**src/rtl/div_pkg.sv**
```systemverilog
// Shared definitions for the restoring divider: default sizing and the
// controller state encoding.
package div_pkg;

    // Default operand width and the iteration counter width that goes with it.
    localparam int DEF_WIDTH = 32;
    localparam int DEF_CNT_W = $clog2(DEF_WIDTH);

    // Controller states. CALC runs one restoring step per cycle, FIX applies
    // the operand signs, DONE emits the completion pulse.
    typedef enum logic [1:0] {
        IDLE = 2'd0,
        CALC = 2'd1,
        FIX  = 2'd2,
        DONE = 2'd3
    } state_t;

endpackage

```
**src/rtl/restoring_divider_if.sv**
```systemverilog
// Request/result bundle for the restoring divider. The master side issues a
// division request and observes the result; the slave side is the divider.
interface restoring_divider_if
    import div_pkg::*;
#(
    parameter int WIDTH = DEF_WIDTH
) ();

    // Request, sampled by the divider only while it is idle.
    logic             start;
    logic             signed_op;
    logic [WIDTH-1:0] dividend;
    logic [WIDTH-1:0] divisor;

    // Status and results, all registered inside the divider.
    logic             busy;
    logic             done;
    logic [WIDTH-1:0] quotient;
    logic [WIDTH-1:0] remainder;
    logic             div_by_zero;

    modport master (
        output start, signed_op, dividend, divisor,
        input  busy, done, quotient, remainder, div_by_zero
    );

    modport slave (
        input  start, signed_op, dividend, divisor,
        output busy, done, quotient, remainder, div_by_zero
    );

endinterface

```
**src/rtl/div_step.sv**
```systemverilog
// One restoring-division iteration: shift the partial remainder left,
// bringing in the next dividend bit, then trial-subtract the divisor
// magnitude. A non-negative difference is kept and yields a quotient bit of
// 1; otherwise the shifted remainder is restored and the quotient bit is 0.
module div_step
    import div_pkg::*;
#(
    parameter int WIDTH = DEF_WIDTH
) (
    input  logic [WIDTH:0]   rem_in,
    input  logic             next_bit,
    input  logic [WIDTH-1:0] divisor,
    output logic [WIDTH:0]   rem_out,
    output logic             quo_bit
);

    // One extra bit beyond the remainder width so the sign of the trial
    // difference is never ambiguous.
    logic [WIDTH+1:0] shifted;
    logic [WIDTH+1:0] diff;
    logic             neg;

    assign shifted = {rem_in, next_bit};
    assign diff    = shifted - {2'b00, divisor};
    assign neg     = diff[WIDTH+1];

    assign quo_bit = ~neg;
    assign rem_out = neg ? shifted[WIDTH:0] : diff[WIDTH:0];

endmodule

```
**src/rtl/restoring_divider.sv**
```systemverilog
// Sequential restoring divider, signed or unsigned per request.
// Operands are converted to magnitudes on acceptance, divided over WIDTH
// single-step cycles, and the signs are re-applied in one fix-up cycle:
// the quotient truncates toward zero and the remainder takes the dividend's
// sign. A zero divisor short-circuits straight to completion with an
// all-ones quotient, the dividend as remainder, and div_by_zero raised.
module restoring_divider
    import div_pkg::*;
#(
    parameter int WIDTH = DEF_WIDTH,
    parameter int CNT_W = DEF_CNT_W
) (
    input  logic                clk,
    input  logic                reset,
    restoring_divider_if.slave  bus
);

    // Controller and datapath state.
    state_t           state;
    logic [CNT_W-1:0] cnt;
    logic [WIDTH:0]   rem_q;      // partial remainder, one guard bit wide
    logic [WIDTH-1:0] quo_q;      // dividend bits shift out, quotient bits shift in
    logic [WIDTH-1:0] dvs_q;      // divisor magnitude
    logic             q_neg;      // operand signs differ
    logic             r_neg;      // dividend was negative

    // Registered outputs.
    logic             busy_q;
    logic             done_q;
    logic [WIDTH-1:0] quotient_q;
    logic [WIDTH-1:0] remainder_q;
    logic             dbz_q;

    // Operand sign and magnitude, evaluated on the live request inputs.
    logic             a_neg;
    logic             b_neg;
    logic [WIDTH-1:0] a_mag;
    logic [WIDTH-1:0] b_mag;

    // Single-step datapath results.
    logic [WIDTH:0]   rem_nxt;
    logic             q_bit;

    // Magnitudes of the incoming operands. The most negative value maps to
    // itself, which is exactly its magnitude when read as unsigned.
    assign a_neg = bus.signed_op & bus.dividend[WIDTH-1];
    assign b_neg = bus.signed_op & bus.divisor[WIDTH-1];
    assign a_mag = a_neg ? (~bus.dividend + 1'b1) : bus.dividend;
    assign b_mag = b_neg ? (~bus.divisor + 1'b1) : bus.divisor;

    div_step #(
        .WIDTH (WIDTH)
    ) u_step (
        .rem_in   (rem_q),
        .next_bit (quo_q[WIDTH-1]),
        .divisor  (dvs_q),
        .rem_out  (rem_nxt),
        .quo_bit  (q_bit)
    );

    // Controller, iteration datapath and registered outputs in one process.
    always_ff @(posedge clk or posedge reset) begin
        if (reset) begin
            state       <= IDLE;
            cnt         <= '0;
            rem_q       <= '0;
            quo_q       <= '0;
            dvs_q       <= '0;
            q_neg       <= 1'b0;
            r_neg       <= 1'b0;
            busy_q      <= 1'b0;
            done_q      <= 1'b0;
            quotient_q  <= '0;
            remainder_q <= '0;
            dbz_q       <= 1'b0;
        end else begin
            // NOTE: state registers use non-blocking assignments so every
            // right-hand side below sees the value from before this edge.
            done_q <= 1'b0;

            case (state)
                IDLE: begin
                    if (bus.start) begin
                        if (bus.divisor == '0) begin
                            // Nothing to iterate: publish the fixed result now.
                            dbz_q       <= 1'b1;
                            quotient_q  <= '1;
                            remainder_q <= bus.dividend;
                            state       <= DONE;
                        end else begin
                            dbz_q  <= 1'b0;
                            q_neg  <= a_neg ^ b_neg;
                            r_neg  <= a_neg;
                            quo_q  <= a_mag;
                            dvs_q  <= b_mag;
                            rem_q  <= '0;
                            cnt    <= CNT_W'(WIDTH - 1);
                            busy_q <= 1'b1;
                            state  <= CALC;
                        end
                    end
                end

                CALC: begin
                    rem_q <= rem_nxt;
                    quo_q <= {quo_q[WIDTH-2:0], q_bit};
                    if (cnt == '0) begin
                        state <= FIX;
                    end else begin
                        cnt <= cnt - 1'b1;
                    end
                end

                FIX: begin
                    // Remainder magnitude is below the divisor, so the guard
                    // bit is zero here and only the low WIDTH bits matter.
                    quotient_q  <= q_neg ? (~quo_q + 1'b1) : quo_q;
                    remainder_q <= r_neg ? (~rem_q[WIDTH-1:0] + 1'b1)
                                         : rem_q[WIDTH-1:0];
                    busy_q      <= 1'b0;
                    state       <= DONE;
                end

                DONE: begin
                    done_q <= 1'b1;
                    state  <= IDLE;
                end

                default: begin
                    state <= IDLE;
                end
            endcase
        end
    end

    assign bus.busy        = busy_q;
    assign bus.done        = done_q;
    assign bus.quotient    = quotient_q;
    assign bus.remainder   = remainder_q;
    assign bus.div_by_zero = dbz_q;

endmodule

```
**src/flat_wrapper.sv**
```systemverilog
// flat-port wrapper written by rule: the top's interface ports become plain ports
module restoring_divider_flat import div_pkg::*;
#(
    parameter int WIDTH = DEF_WIDTH,
    parameter int CNT_W = DEF_CNT_W
)
  (clk, reset, bus_start, bus_signed_op, bus_dividend, bus_divisor, bus_busy, bus_done, bus_quotient, bus_remainder, bus_div_by_zero);
  restoring_divider_if #(.WIDTH(WIDTH)) bus_i ();
  input  logic clk;
  input  logic reset;
  input wire logic [$bits(bus_i.start)-1:0] bus_start;
  input wire logic [$bits(bus_i.signed_op)-1:0] bus_signed_op;
  input wire logic [$bits(bus_i.dividend)-1:0] bus_dividend;
  input wire logic [$bits(bus_i.divisor)-1:0] bus_divisor;
  output wire logic [$bits(bus_i.busy)-1:0] bus_busy;
  output wire logic [$bits(bus_i.done)-1:0] bus_done;
  output wire logic [$bits(bus_i.quotient)-1:0] bus_quotient;
  output wire logic [$bits(bus_i.remainder)-1:0] bus_remainder;
  output wire logic [$bits(bus_i.div_by_zero)-1:0] bus_div_by_zero;
  assign bus_i.start = bus_start;
  assign bus_i.signed_op = bus_signed_op;
  assign bus_i.dividend = bus_dividend;
  assign bus_i.divisor = bus_divisor;
  assign bus_busy = bus_i.busy;
  assign bus_done = bus_i.done;
  assign bus_quotient = bus_i.quotient;
  assign bus_remainder = bus_i.remainder;
  assign bus_div_by_zero = bus_i.div_by_zero;
  restoring_divider #(.WIDTH(WIDTH), .CNT_W(CNT_W)) u_core (.clk(clk), .reset(reset), .bus(bus_i));
endmodule
```
**config.mk**
```make
export PLATFORM = asap7
export DESIGN_NAME = restoring_divider_flat
export DESIGN_NICKNAME = d
export VERILOG_FILES = /design/src/rtl/div_pkg.sv /design/src/rtl/restoring_divider_if.sv /design/src/rtl/div_step.sv /design/src/rtl/restoring_divider.sv /design/src/flat_wrapper.sv
export SDC_FILE = /design/constraint.sdc
export NUM_CORES = 1
export LEC_CHECK = 0
export ABC_AREA = 1
export BUFFER_PORTS_ARGS = -buffer_cell BUFx2_ASAP7_75t_R
export CAP_MARGIN = 20
export CORE_MARGIN = 2.5
export CORE_UTILIZATION = 56
export CORNER = WC
export DETAILED_ROUTE_END_ITERATION = 7
export PLACE_DENSITY_LB_ADDON = 0.25
export SETUP_SLACK_MARGIN = 50.0
export SYNTH_ARGS = -nofsm -noshare
export SYNTH_HDL_FRONTEND = slang
export SYNTH_HIERARCHICAL = 1
export SYNTH_MINIMUM_KEEP_SIZE = 0
export SYNTH_SLANG_ARGS = --single-unit
```
**constraint.sdc**
```tcl
# times in ps, capacitances in fF
create_clock -name clk -period 995 [get_ports clk]
set_clock_uncertainty 20 [all_clocks]
set_input_delay 149.25 -clock clk [delete_from_list [all_inputs] [get_ports clk]]
set_output_delay 149.25 -clock clk [all_outputs]
set_load 0.5 [all_outputs]
```
==> results of run 1 <==
[cells by family after synthesis]
kind of cell | count (synthesis) | synth area share, %
AOI/OAI and AO/OA | 627 | 27.78
and+or+nand+nor | 789 | 29.07
xor gates and xnor gates | 115 | 7.189
buffers and inverters | 510 | 10.14
adders and majority gates | 6 | 0.3340
other | 1 | 0.01698
DFF | 173 | 25.46
[worst max path at each step]
stage,end,slack (ps),depth (start not counted)
after floorplan,u_core/rem_q[24]$_DFFE_PP0P_,368,15
after global placement,u_core/rem_q[25]$_DFFE_PP0P_,216,15
after detailed placement,u_core/rem_q[29]$_DFFE_PP0P_,210,15
after CTS,u_core/rem_q[28]$_DFFE_PP0P_,205,15
after global routing,u_core/rem_q[23]$_DFFE_PP0P_,174,15
final,u_core/rem_q[28]$_DFFE_PP0P_,199,15
[cells in the mapped netlist]
| cell | number |
|---|---|
| AND3x1 | 37 |
| BUFx6f | 7 |
| OR3x1 | 8 |
| NAND2x1 | 305 |
| OA22x2 | 3 |
| XOR2x2 | 88 |
| NAND2x2 | 6 |
| OA21x2 | 30 |
| NOR2x2 | 7 |
| BUFx4f | 1 |
| XNOR2x2 | 22 |
| BUFx2 | 75 |
| TIEHIx1 | 1 |
| AOI21x1 | 196 |
| MAJx2 | 5 |
| INVx1 | 402 |
| XNOR2x1 | 5 |
| OR4x1 | 1 |
| NAND3x2 | 1 |
| AND2x4 | 3 |
| AND4x1 | 3 |
| NOR3x1 | 18 |
| AOI22x1 | 15 |
| AO21x1 | 97 |
| OAI21x1 | 249 |
| OR2x2 | 13 |
| INVx2 | 9 |
| FAx1 | 1 |
| AOI211x1 | 3 |
| NAND3x1 | 46 |
| OAI22x1 | 34 |
| DFFASRHQNx1 | 173 |
| AND2x2 | 98 |
| BUFx3 | 16 |
| NOR2x1 | 243 |
[power by group through the flow]
| stage | Clock, mW | Sequential, mW | Combinational [mW] |
|---|---|---|---|
| 4_1_cts | 0.185 | 0.343 | 1.22 |
| 5_1_grt | 0.191 | 0.348 | 1.28 |
| 3_3_place_gp | 0 | 0.345 | 1.20 |
| 3_5_place_dp | 0 | 0.346 | 1.21 |
| 2_1_floorplan | 0 | 0.322 | 1.09 |
| 6_report | 0.183 | 0.344 | 1.22 |
[per-layer routing]
layer  share of wire (%)  vias to the layer above  wire length, um
M6                     0                        0                0
M4                    13                      132              811
M1                     -                     7293                -
M2                    38                    10530             2340
M5                   3.1                        2              192
M3                    45                     1223             2761
M7                     0                        -                0
[final cells by class]
| type | instances | area (um2) |
|---|---|---|
| Inverter | 411 | 18.28 |
| Tap cell | 156 | 4.549 |
| Clock buffer | 18 | 5.511 |
| Sequential cell | 173 | 65.58 |
| Timing Repair Buffer | 163 | 12.22 |
| Multi-Input combinational cell | 1537 | 165.8 |
| Clock inverter | 14 | 2.916 |
| Tie cell | 173 | 7.567 |
| Fill cell | 2468 | 167.9 |
[registers in the layout, summed over array words and instances, names as in the netlist]
register,cells
u_core/rem_q,33
u_core/bus.done,1
u_core/q_neg,1
u_core/bus.remainder,32
u_core/cnt,5
u_core/bus.quotient,32
u_core/quo_q,32
u_core/bus.div_by_zero,1
u_core/state,2
u_core/bus.busy,1
u_core/dvs_q,32
u_core/r_neg,1
[through the flow]
step,setup WS (ps),util (%),hold WS (ps),std cells
3_5_place_dp,210.1,60.85,63.84,2613
5_1_grt,173.7,62.72,35.19,2645
2_1_floorplan,368.0,-,60.19,2393
3_3_place_gp,215.9,60.85,63.12,2613
6_report,198.6,62.72,34.42,2645
4_1_cts,205.0,62.72,42.72,2645
[critical path, cell delays in order (launching register included)]
cell and delay (ps):
DFFASRHQNx1 126, INVx1 76, XNOR2x1 62, AND2x4 45, AND2x2 34, INVx2 18
NOR2x2 21, AND2x4 33, INVx2 11, OAI21x1 25, NAND2x1 32, NAND2x2 110
BUFx2 97, OAI21x1 23, INVx1 19, OAI22x1 18
==> impl_metrics.yaml, run 1 <==
timing:
  clock.fmax_ghz: 1.256
  fin_crit_sh_pct: 80.04
  slew_violations: 0
  worst_slew_pin_slew_ps: 262.4
  finalSetupViolCount: 0
  rsz0062_at_grt: "false"
  timing.final.crit_period_ps: 796.4
  relSlewSlack_pct: 17.99
  finalSetupTns_ps: 0
  hold_viol_final: 0
floorplan:
  die-width_um: 26.45
  die_area_um2: 699.3
  coreArea_um2: 450.3
  rows: 78
  start_util_pct: 57.19
  chipHeight_um: 26.45
  ioPinCount: 135
final_layout:
  final_nets: 2545
  layout_commonest_cell: "INVx1"
  final_cell_area_um2: 282.4
  syn_to_final_growth_pct: 9.663
  layout_common_cells: "397 x INVx1, 305 x NAND2x1, 249 x OAI21x1, 243 x NOR2x1, 196 x AOI21x1"
  drive_above_1_share_pct: 19.49
  diodes: 0
job:
  maxCapViolCount: 0
synthesis:
  synth.yosys.seq_area_share_pct: 25.46
  syn_avg_cell_area_um2: 0.1160
  synth_top_area_share_pct: 25.46
  yosysTopAreaCell: "DFFASRHQNx1"
  synth.distinct_cells: 35
  syn_inst: 2221
  synth-seq-cells: 173
  yosysWarnings: 34
  synth_area_um2: 257.6
  synth_area_leaders: "DFFASRHQNx1 25%, OAI21x1 11%, NAND2x1 10%"
clock_network:
  postCtsSetupBuffers: 0
  cts_tree: "built"
  ctsLongestPathBuffers: 2
  cts_resized: 0
  cts-hold-fix-buffers: 0
  clock-root-buffer: "BUFx8"
  clkSinkCount: 173
  cts_max_level: 4
  numCtsBuffers: 17
  cts.clk_slew.worst_paths_ps: 23
  clock_latency_ps: 120
routing:
  wirelength_um: 6106
  post-route-drc-count: 0
  wl_per_cell_um: 2.309
  final_antenna_net_count: 0
  drtIter0Drc: 376
  routed_via_density: 7.252
  vias: 19180
  dr.pass1.iters: 4
place:
  dp_hpwl_um: 4965
  gp_congestion: 0.6196
  port_buffers: 134
  place_area_um2: 274.0
global_route:
  grt_pass1_wl_um: 9358
  top_usage_layer: "M2"
  grt_max_degree: 64
  grt_use_m3_pct: 19.02
  gr-usage-m2_pct: 25.29
  groute.layer.m4.usage_pct: 3.744
  overflow: 0
  grt_use_total_pct: 10.35
  grt_pass1_vias: 17150
pwr:
  powerDensity_nw_per_um2: 6190
  ir_drop_mv: 2.337
  swShare_pct: 51.23
  intPower_mw: 0.8502
  switching_power_mw: 0.8956
  p_leak_nw: 2590
  p_seq_share_pct: 19.7
  power.share.clock_pct: 10.5
  p_total_mw: 1.748
  comb_power_share_pct: 69.8
critical_path:
  timing.rr.end: "u_core/rem_q[28]$_DFFE_PP0P_"
  critPathKind: "reg2reg"
  worstPathArrival_ps: 878
  start_kind: "register"
  critPathMaxFanout: 25
  rr_startpoint: "u_core/rem_q[27]$_DFFE_PP0P_"
  required_ps: 1076
  r2r_slack_ps: 199
  worstRegToRegCells: 15
  critPathLaunch: "u_core/rem_q[27]$_DFFE_PP0P_"
  end_kind: "register"
min_path:
  hold_path.class: "in2async"
outcome:
  run_status: "complete, no violations"
No activity file was read; power rests on OpenSTA's default activity.
==> run 2, diff against run 1 <==
==> constraint.sdc (replaced) <==
# times in ps, capacitances in fF
create_clock -name clk -period 660 [get_ports clk]
set_clock_uncertainty 20 [all_clocks]
set_input_delay 99 -clock clk [delete_from_list [all_inputs] [get_ports clk]]
set_output_delay 99 -clock clk [all_outputs]
set_load 0.5 [all_outputs]
==> impl_metrics.yaml, run 2 (synthesis results as in run 1) <==
critical_path:
  start_kind: "register"
  critPathKind: "reg2reg"
  path_buf_inv: 5
  crit_path_frequent_cell: "OAI21x1"
  end_kind: "register"
  path_cells: "INVx2 > XNOR2x2 > AOI21x1 > OAI21x1 > INVx1 > OAI21x1 > AOI21x1 > OAI21x1 > NAND2x1 > NAND2x2 > BUFx6f > BUFx12f > OAI21x1 > INVx1 > OAI22x1"
  worstPathArrival_ps: 675
  required_ps: 718
  cpPeakStageDelay_ps: 99
  slowest_stage: "DFFASRHQNx1"
  critPathTopFamily: "compound AO/OA/AOI/OAI gates"
  critPathMaxFanout: 7
place:
  gp_congestion: 0.6094
  port_buffers: 134
  placed_cells: 2680
  dp_slack_ps: 14.02
  place_area_um2: 279.6
  dp_hpwl_um: 5134
timing:
  relSlewSlack_pct: 24.32
  hold_viol_final: 0
  finalSetupTns_ps: 0
  slew_violations: 0
  clock.fmax_ghz: 1.622
  fin_crit_sh_pct: 93.39
  layout_setup_ws_ps: 43.62
  rsz0062_at_grt: "true"
  worst_slew_pin_slew_ps: 242.2
  timing.final.crit_period_ps: 616.4
  finalSetupViolCount: 0
floorplan:
  rows: 78
  start_util_pct: 57.19
  die-width_um: 26.45
  coreArea_um2: 450.3
  ioPinCount: 135
  chipHeight_um: 26.45
  die_area_um2: 699.3
final_layout:
  drive_above_1_share_pct: 24.89
  diodes: 0
  layout_common_cells: "360 x INVx1, 303 x NAND2x1, 258 x BUFx2, 249 x OAI21x1, 240 x NOR2x1"
  final_nets: 2668
  final_cell_area_um2: 292.9
  largest_reg_flops: 33
  layout_commonest_cell: "INVx1"
  instances_no_fill: 2768
  syn_to_final_growth_pct: 13.74
  largest-register: "u_core/rem_q"
pwr:
  powerDensity_nw_per_um2: 9424
  ir_drop_mv: 4.512
  p_total_mw: 2.761
  p_leak_nw: 2783
routing:
  drt-m2-wl_um: 2326
  vias: 19830
  final_antenna_net_count: 0
  wirelength_um: 6255
  wl_m3_um: 2838
  wl_per_cell_um: 2.260
  post-route-drc-count: 0
  dr.pass1.iters: 4
  routed_via_density: 7.165
  m4_wirelength_um: 911
  drtIter0Drc: 254
job:
  maxCapViolCount: 0
clock_network:
  clock_latency_ps: 122
  cts.clk_slew.worst_paths_ps: 21
  ctsLongestPathBuffers: 2
  clock-root-buffer: "BUFx8"
  clkSinkCount: 173
  numCtsBuffers: 17
  cts_tree: "built"
  cts_max_level: 4
global_route:
  overflow: 0
  grt_pass1_wl_um: 9434
  grt_max_degree: 63
  grt_use_total_pct: 10.52
  grt_pass1_vias: 17480
outcome:
  run_status: "complete, no violations"
min_path:
  hold_path.class: "in2reg"
[run 2: stage by stage]
| stage | utilization, % | hold WS (ps) |
|---|---|---|
| 2_1_floorplan | - | 60.19 |
| 3_3_place_gp | 62.08 | 63.85 |
| 6_report | 65.05 | 8.008 |
| 4_1_cts | 64.08 | 0.4952 |
| 5_1_grt | 65.05 | 3.091 |
| 3_5_place_dp | 62.08 | 64.90 |
[run 2: worst paths after layout]
check                      slack [ps]  depth (start not counted)                                 from                                   end
setup / recovery                   44                         15          u_core/rem_q[7]$_DFFE_PP0P_          u_core/rem_q[23]$_DFFE_PP0P_
hold / removal                      8                          3                      bus_divisor[26]          u_core/dvs_q[26]$_DFFE_PP0P_
setup reg to reg                   44                         15          u_core/rem_q[7]$_DFFE_PP0P_          u_core/rem_q[23]$_DFFE_PP0P_
hold reg to reg                    65                          1  u_core/bus.quotient[24]$_DFFE_PP0P_   u_core/bus.quotient[24]$_DFFE_PP0P_
max in group asynchronous         414                          4                                reset   u_core/bus.quotient[11]$_DFFE_PP0P_
min in group asynchronous          26                          3                                reset  u_core/bus.remainder[28]$_DFFE_PP0P_
[run 2: metal layers]
layer | track usage, % | vias up | share of wire [%]
M2 | 25.67 | 10790 | 37
M7 | 0 | - | 0
M5 | 2.530 | 0 | 2.8
M6 | 0 | 0 | 0
M4 | 4.011 | 120 | 15
M1 | - | 7539 | -
M3 | 19.38 | 1387 | 45
[run 2: repair_timing]
action | 4_1_cts | 5_1_grt
setup buffers | 6 | 43
hold endpoints to repair | 5 | 1
resized for setup | 14 | 35
endpoints found under the setup margin | 31 | 33
hold buffers | 5 | 1
gates cloned | 0 | 1
pin swaps | 3 | 14
[run 2: area by class of cell]
class / instances / area (um2)
repair buffers: 286 / 22.32
well taps: 156 / 4.549
inverters: 411 / 18.85
flip-flops and latches: 173 / 65.58
clock inverters: 12 / 2.114
fillers: 2472 / 157.4
clock buffers: 20 / 5.730
tie cells: 173 / 7.567
multi-input cells: 1537 / 166.2
[run 2: tightest hold or removal path: cells and delay by family]
kind | cells | cell delay (ps)
xor gates and xnor gates | 1 | 34
AOI/OAI and AO/OA | 1 | 13
buffers and inverters | 1 | 23
[run 2: report_power, final]
| part | switching (mW) | internal, mW |
|---|---|---|
| registers | 0.0803 | 0.411 |
| logic | 1.19 | 0.802 |
| clock network | 0.116 | 0.155 |
| total | 1.39 | 1.37 |
==> run 3, diff against run 2 <==
--- a/config.mk
+++ b/config.mk
@@ -9,7 +9,7 @@
 export BUFFER_PORTS_ARGS = -buffer_cell BUFx2_ASAP7_75t_R
 export CAP_MARGIN = 20
 export CORE_MARGIN = 2.5
-export CORE_UTILIZATION = 56
+export CORE_UTILIZATION = 67
 export CORNER = WC
 export DETAILED_ROUTE_END_ITERATION = 7
 export PLACE_DENSITY_LB_ADDON = 0.25
==> constraint.sdc (replaced) <==
# times in ps, capacitances in fF
create_clock -name clk -period 776 [get_ports clk]
set_clock_uncertainty 20 [all_clocks]
set_input_delay 116.4 -clock clk [delete_from_list [all_inputs] [get_ports clk]]
set_output_delay 116.4 -clock clk [all_outputs]
set_load 0.5 [all_outputs]
==> impl_metrics.yaml, run 3 (synthesis results as in run 1) <==
outcome:
  run_status: "complete, no violations"
floorplan:
  coreArea_um2: 374.7
  chipHeight_um: 24.61
  die-width_um: 24.61
  rows: 71
  ioPinCount: 135
  start_util_pct: 68.73
  die_area_um2: 605.5
clock_network:
  cts_max_level: 4
  numCtsBuffers: 17
  cts_tree: "built"
  cts.clk_slew.worst_paths_ps: 25
  ctsLongestPathBuffers: 2
  clkSinkCount: 173
  postCtsSetupBuffers: 0
  clock-root-buffer: "BUFx4"
  clock_latency_ps: 138
timing:
  finalSetupTns_ps: 0
  timing.final.crit_period_ps: 700.6
  relSlewSlack_pct: 11.15
  finalSetupViolCount: 0
  hold_viol_final: 0
  slew_violations: 0
  worst_slew_pin_slew_ps: 284.3
  rsz0062_at_grt: "false"
  fin_crit_sh_pct: 90.29
  clock.fmax_ghz: 1.427
min_path:
  whs_path_depth: 3
  hold_path.class: "in2reg"
final_layout:
  final_cell_area_um2: 281.9
  seq_area_um2: 65.58
  layout_commonest_cell: "INVx1"
  final_nets: 2583
  layout_common_cells: "397 x INVx1, 305 x NAND2x1, 249 x OAI21x1, 243 x NOR2x1, 196 x AOI21x1"
  drive_above_1_share_pct: 20.67
  largest-register: "u_core/rem_q"
  multi_input_area_um2: 165.8
  largest_reg_flops: 33
  syn_to_final_growth_pct: 9.465
  diodes: 0
  fillers: 2029
global_route:
  grt_pass1_vias: 17590
  grt_use_m3_pct: 22.50
  top_usage_layer: "M2"
  grt_use_total_pct: 11.76
  grt_max_degree: 64
  grt_pass1_wl_um: 9264
  overflow: 0
  groute.layer.m4.usage_pct: 4.242
  gr-usage-m2_pct: 27.90
critical_path:
  crit_path_frequent_cell: "OAI21x1"
  cp_num_cells: 14
  required_ps: 849
  critPathKind: "reg2reg"
  critPathTopFamily: "buffers and inverters"
  end_kind: "register"
  worstRegToRegCells: 14
  worstPathArrival_ps: 774
  path_cells: "INVx1 > XNOR2x2 > NAND2x1 > NOR2x1 > INVx1 > OAI21x1 > AOI21x1 > OAI21x1 > NOR2x1 > BUFx5 > OAI21x1 > OAI21x1 > INVx1 > OAI22x1"
  path_buf_inv: 4
  start_kind: "register"
  slowest_stage: "DFFASRHQNx1"
  cpPeakStageDelay_ps: 119
  critPathMaxFanout: 31
routing:
  final_antenna_net_count: 0
  wl_per_cell_um: 2.228
  vias: 19360
  wirelength_um: 5944
  post-route-drc-count: 0
  dr.pass1.iters: 4
  drt-m2-wl_um: 2092
  drtIter0Drc: 356
  wl_m3_um: 2806
  routed_via_density: 7.255
  m4_wirelength_um: 882
pwr:
  ir_drop_mv: 3.317
  powerDensity_nw_per_um2: 7792
  p_leak_nw: 2589
  p_total_mw: 2.197
place:
  port_buffers: 134
  gp_congestion: 0.6422
  dp_hpwl_um: 4889
  place_area_um2: 275.6
job:
  maxCapViolCount: 0
[run 3: cell count changes in the layout (fill, tap and decap cells not counted), sizes merged]
| cell | previous run | this run |
|---|---|---|
| BUF | 306 | 225 |
| CKINVDC | 4 | 0 |
| INV | 419 | 418 |
[run 3: through the flow]
stage                     utilization [%]  setup WS (ps)  cells  hold WS, ps
after floorplan                         -          149.0   2393        60.19
after global placement              73.54          105.7   2620        63.58
after detailed placement            73.54          86.02   2620        63.47
after CTS                           75.10          81.05   2661       0.9011
after global routing                75.24          50.18   2668       0.8213
final                               75.24          75.38   2668        12.78
[run 3: layout make-up]
type	instances	share of cell area (%)
Multi-Input combinational cell	1537	58.81
Sequential cell	173	23.26
Inverter	411	6.485
Timing Repair Buffer	201	5.482
Tie cell	173	2.684
Clock buffer	24	1.577
Tap cell	142	1.469
Clock inverter	7	0.2275
[run 3: what timing repair did]
action / CTS / global route
resized for setup: 0 / 1
endpoints found under the setup margin: 0 / 2
hold endpoints to repair: 15 / 8
hold buffers: 10 / 7
[run 3: final timing paths]
kind / slack, ps / start / endpoint
min: 13 / bus_divisor[19] / u_core/dvs_q[19]$_DFFE_PP0P_
min reg2reg: 63 / u_core/bus.quotient[3]$_DFFE_PP0P_ / u_core/bus.quotient[3]$_DFFE_PP0P_
max: 75 / u_core/rem_q[6]$_DFFE_PP0P_ / u_core/rem_q[3]$_DFFE_PP0P_
min in group asynchronous: 34 / reset / u_core/bus.remainder[20]$_DFFE_PP0P_
max in group asynchronous: 512 / reset / u_core/state[0]$_DFFE_PP0P_
max reg2reg: 75 / u_core/rem_q[6]$_DFFE_PP0P_ / u_core/rem_q[3]$_DFFE_PP0P_
[run 3: metal layers]
metal | part of all wire (%) | vias up
M7 | 0 | -
M3 | 47 | 1384
M2 | 35 | 10470
M5 | 2.7 | 0
M6 | 0 | 0
M1 | - | 7369
M4 | 15 | 130
[run 3: tightest hold or removal path, cell delays in order]
cell	delay, ps
BUFx2	26
XOR2x2	37
AOI21x1	13
[run 3: power by group]
part / total (mW) / leakage [nW] / internal (mW) / switching, mW
Clock: 0.177 / 100 / 0.0958 / 0.0810
Sequential: 0.429 / 424 / 0.349 / 0.0795
Combinational: 1.59 / 2060 / 0.623 / 0.965
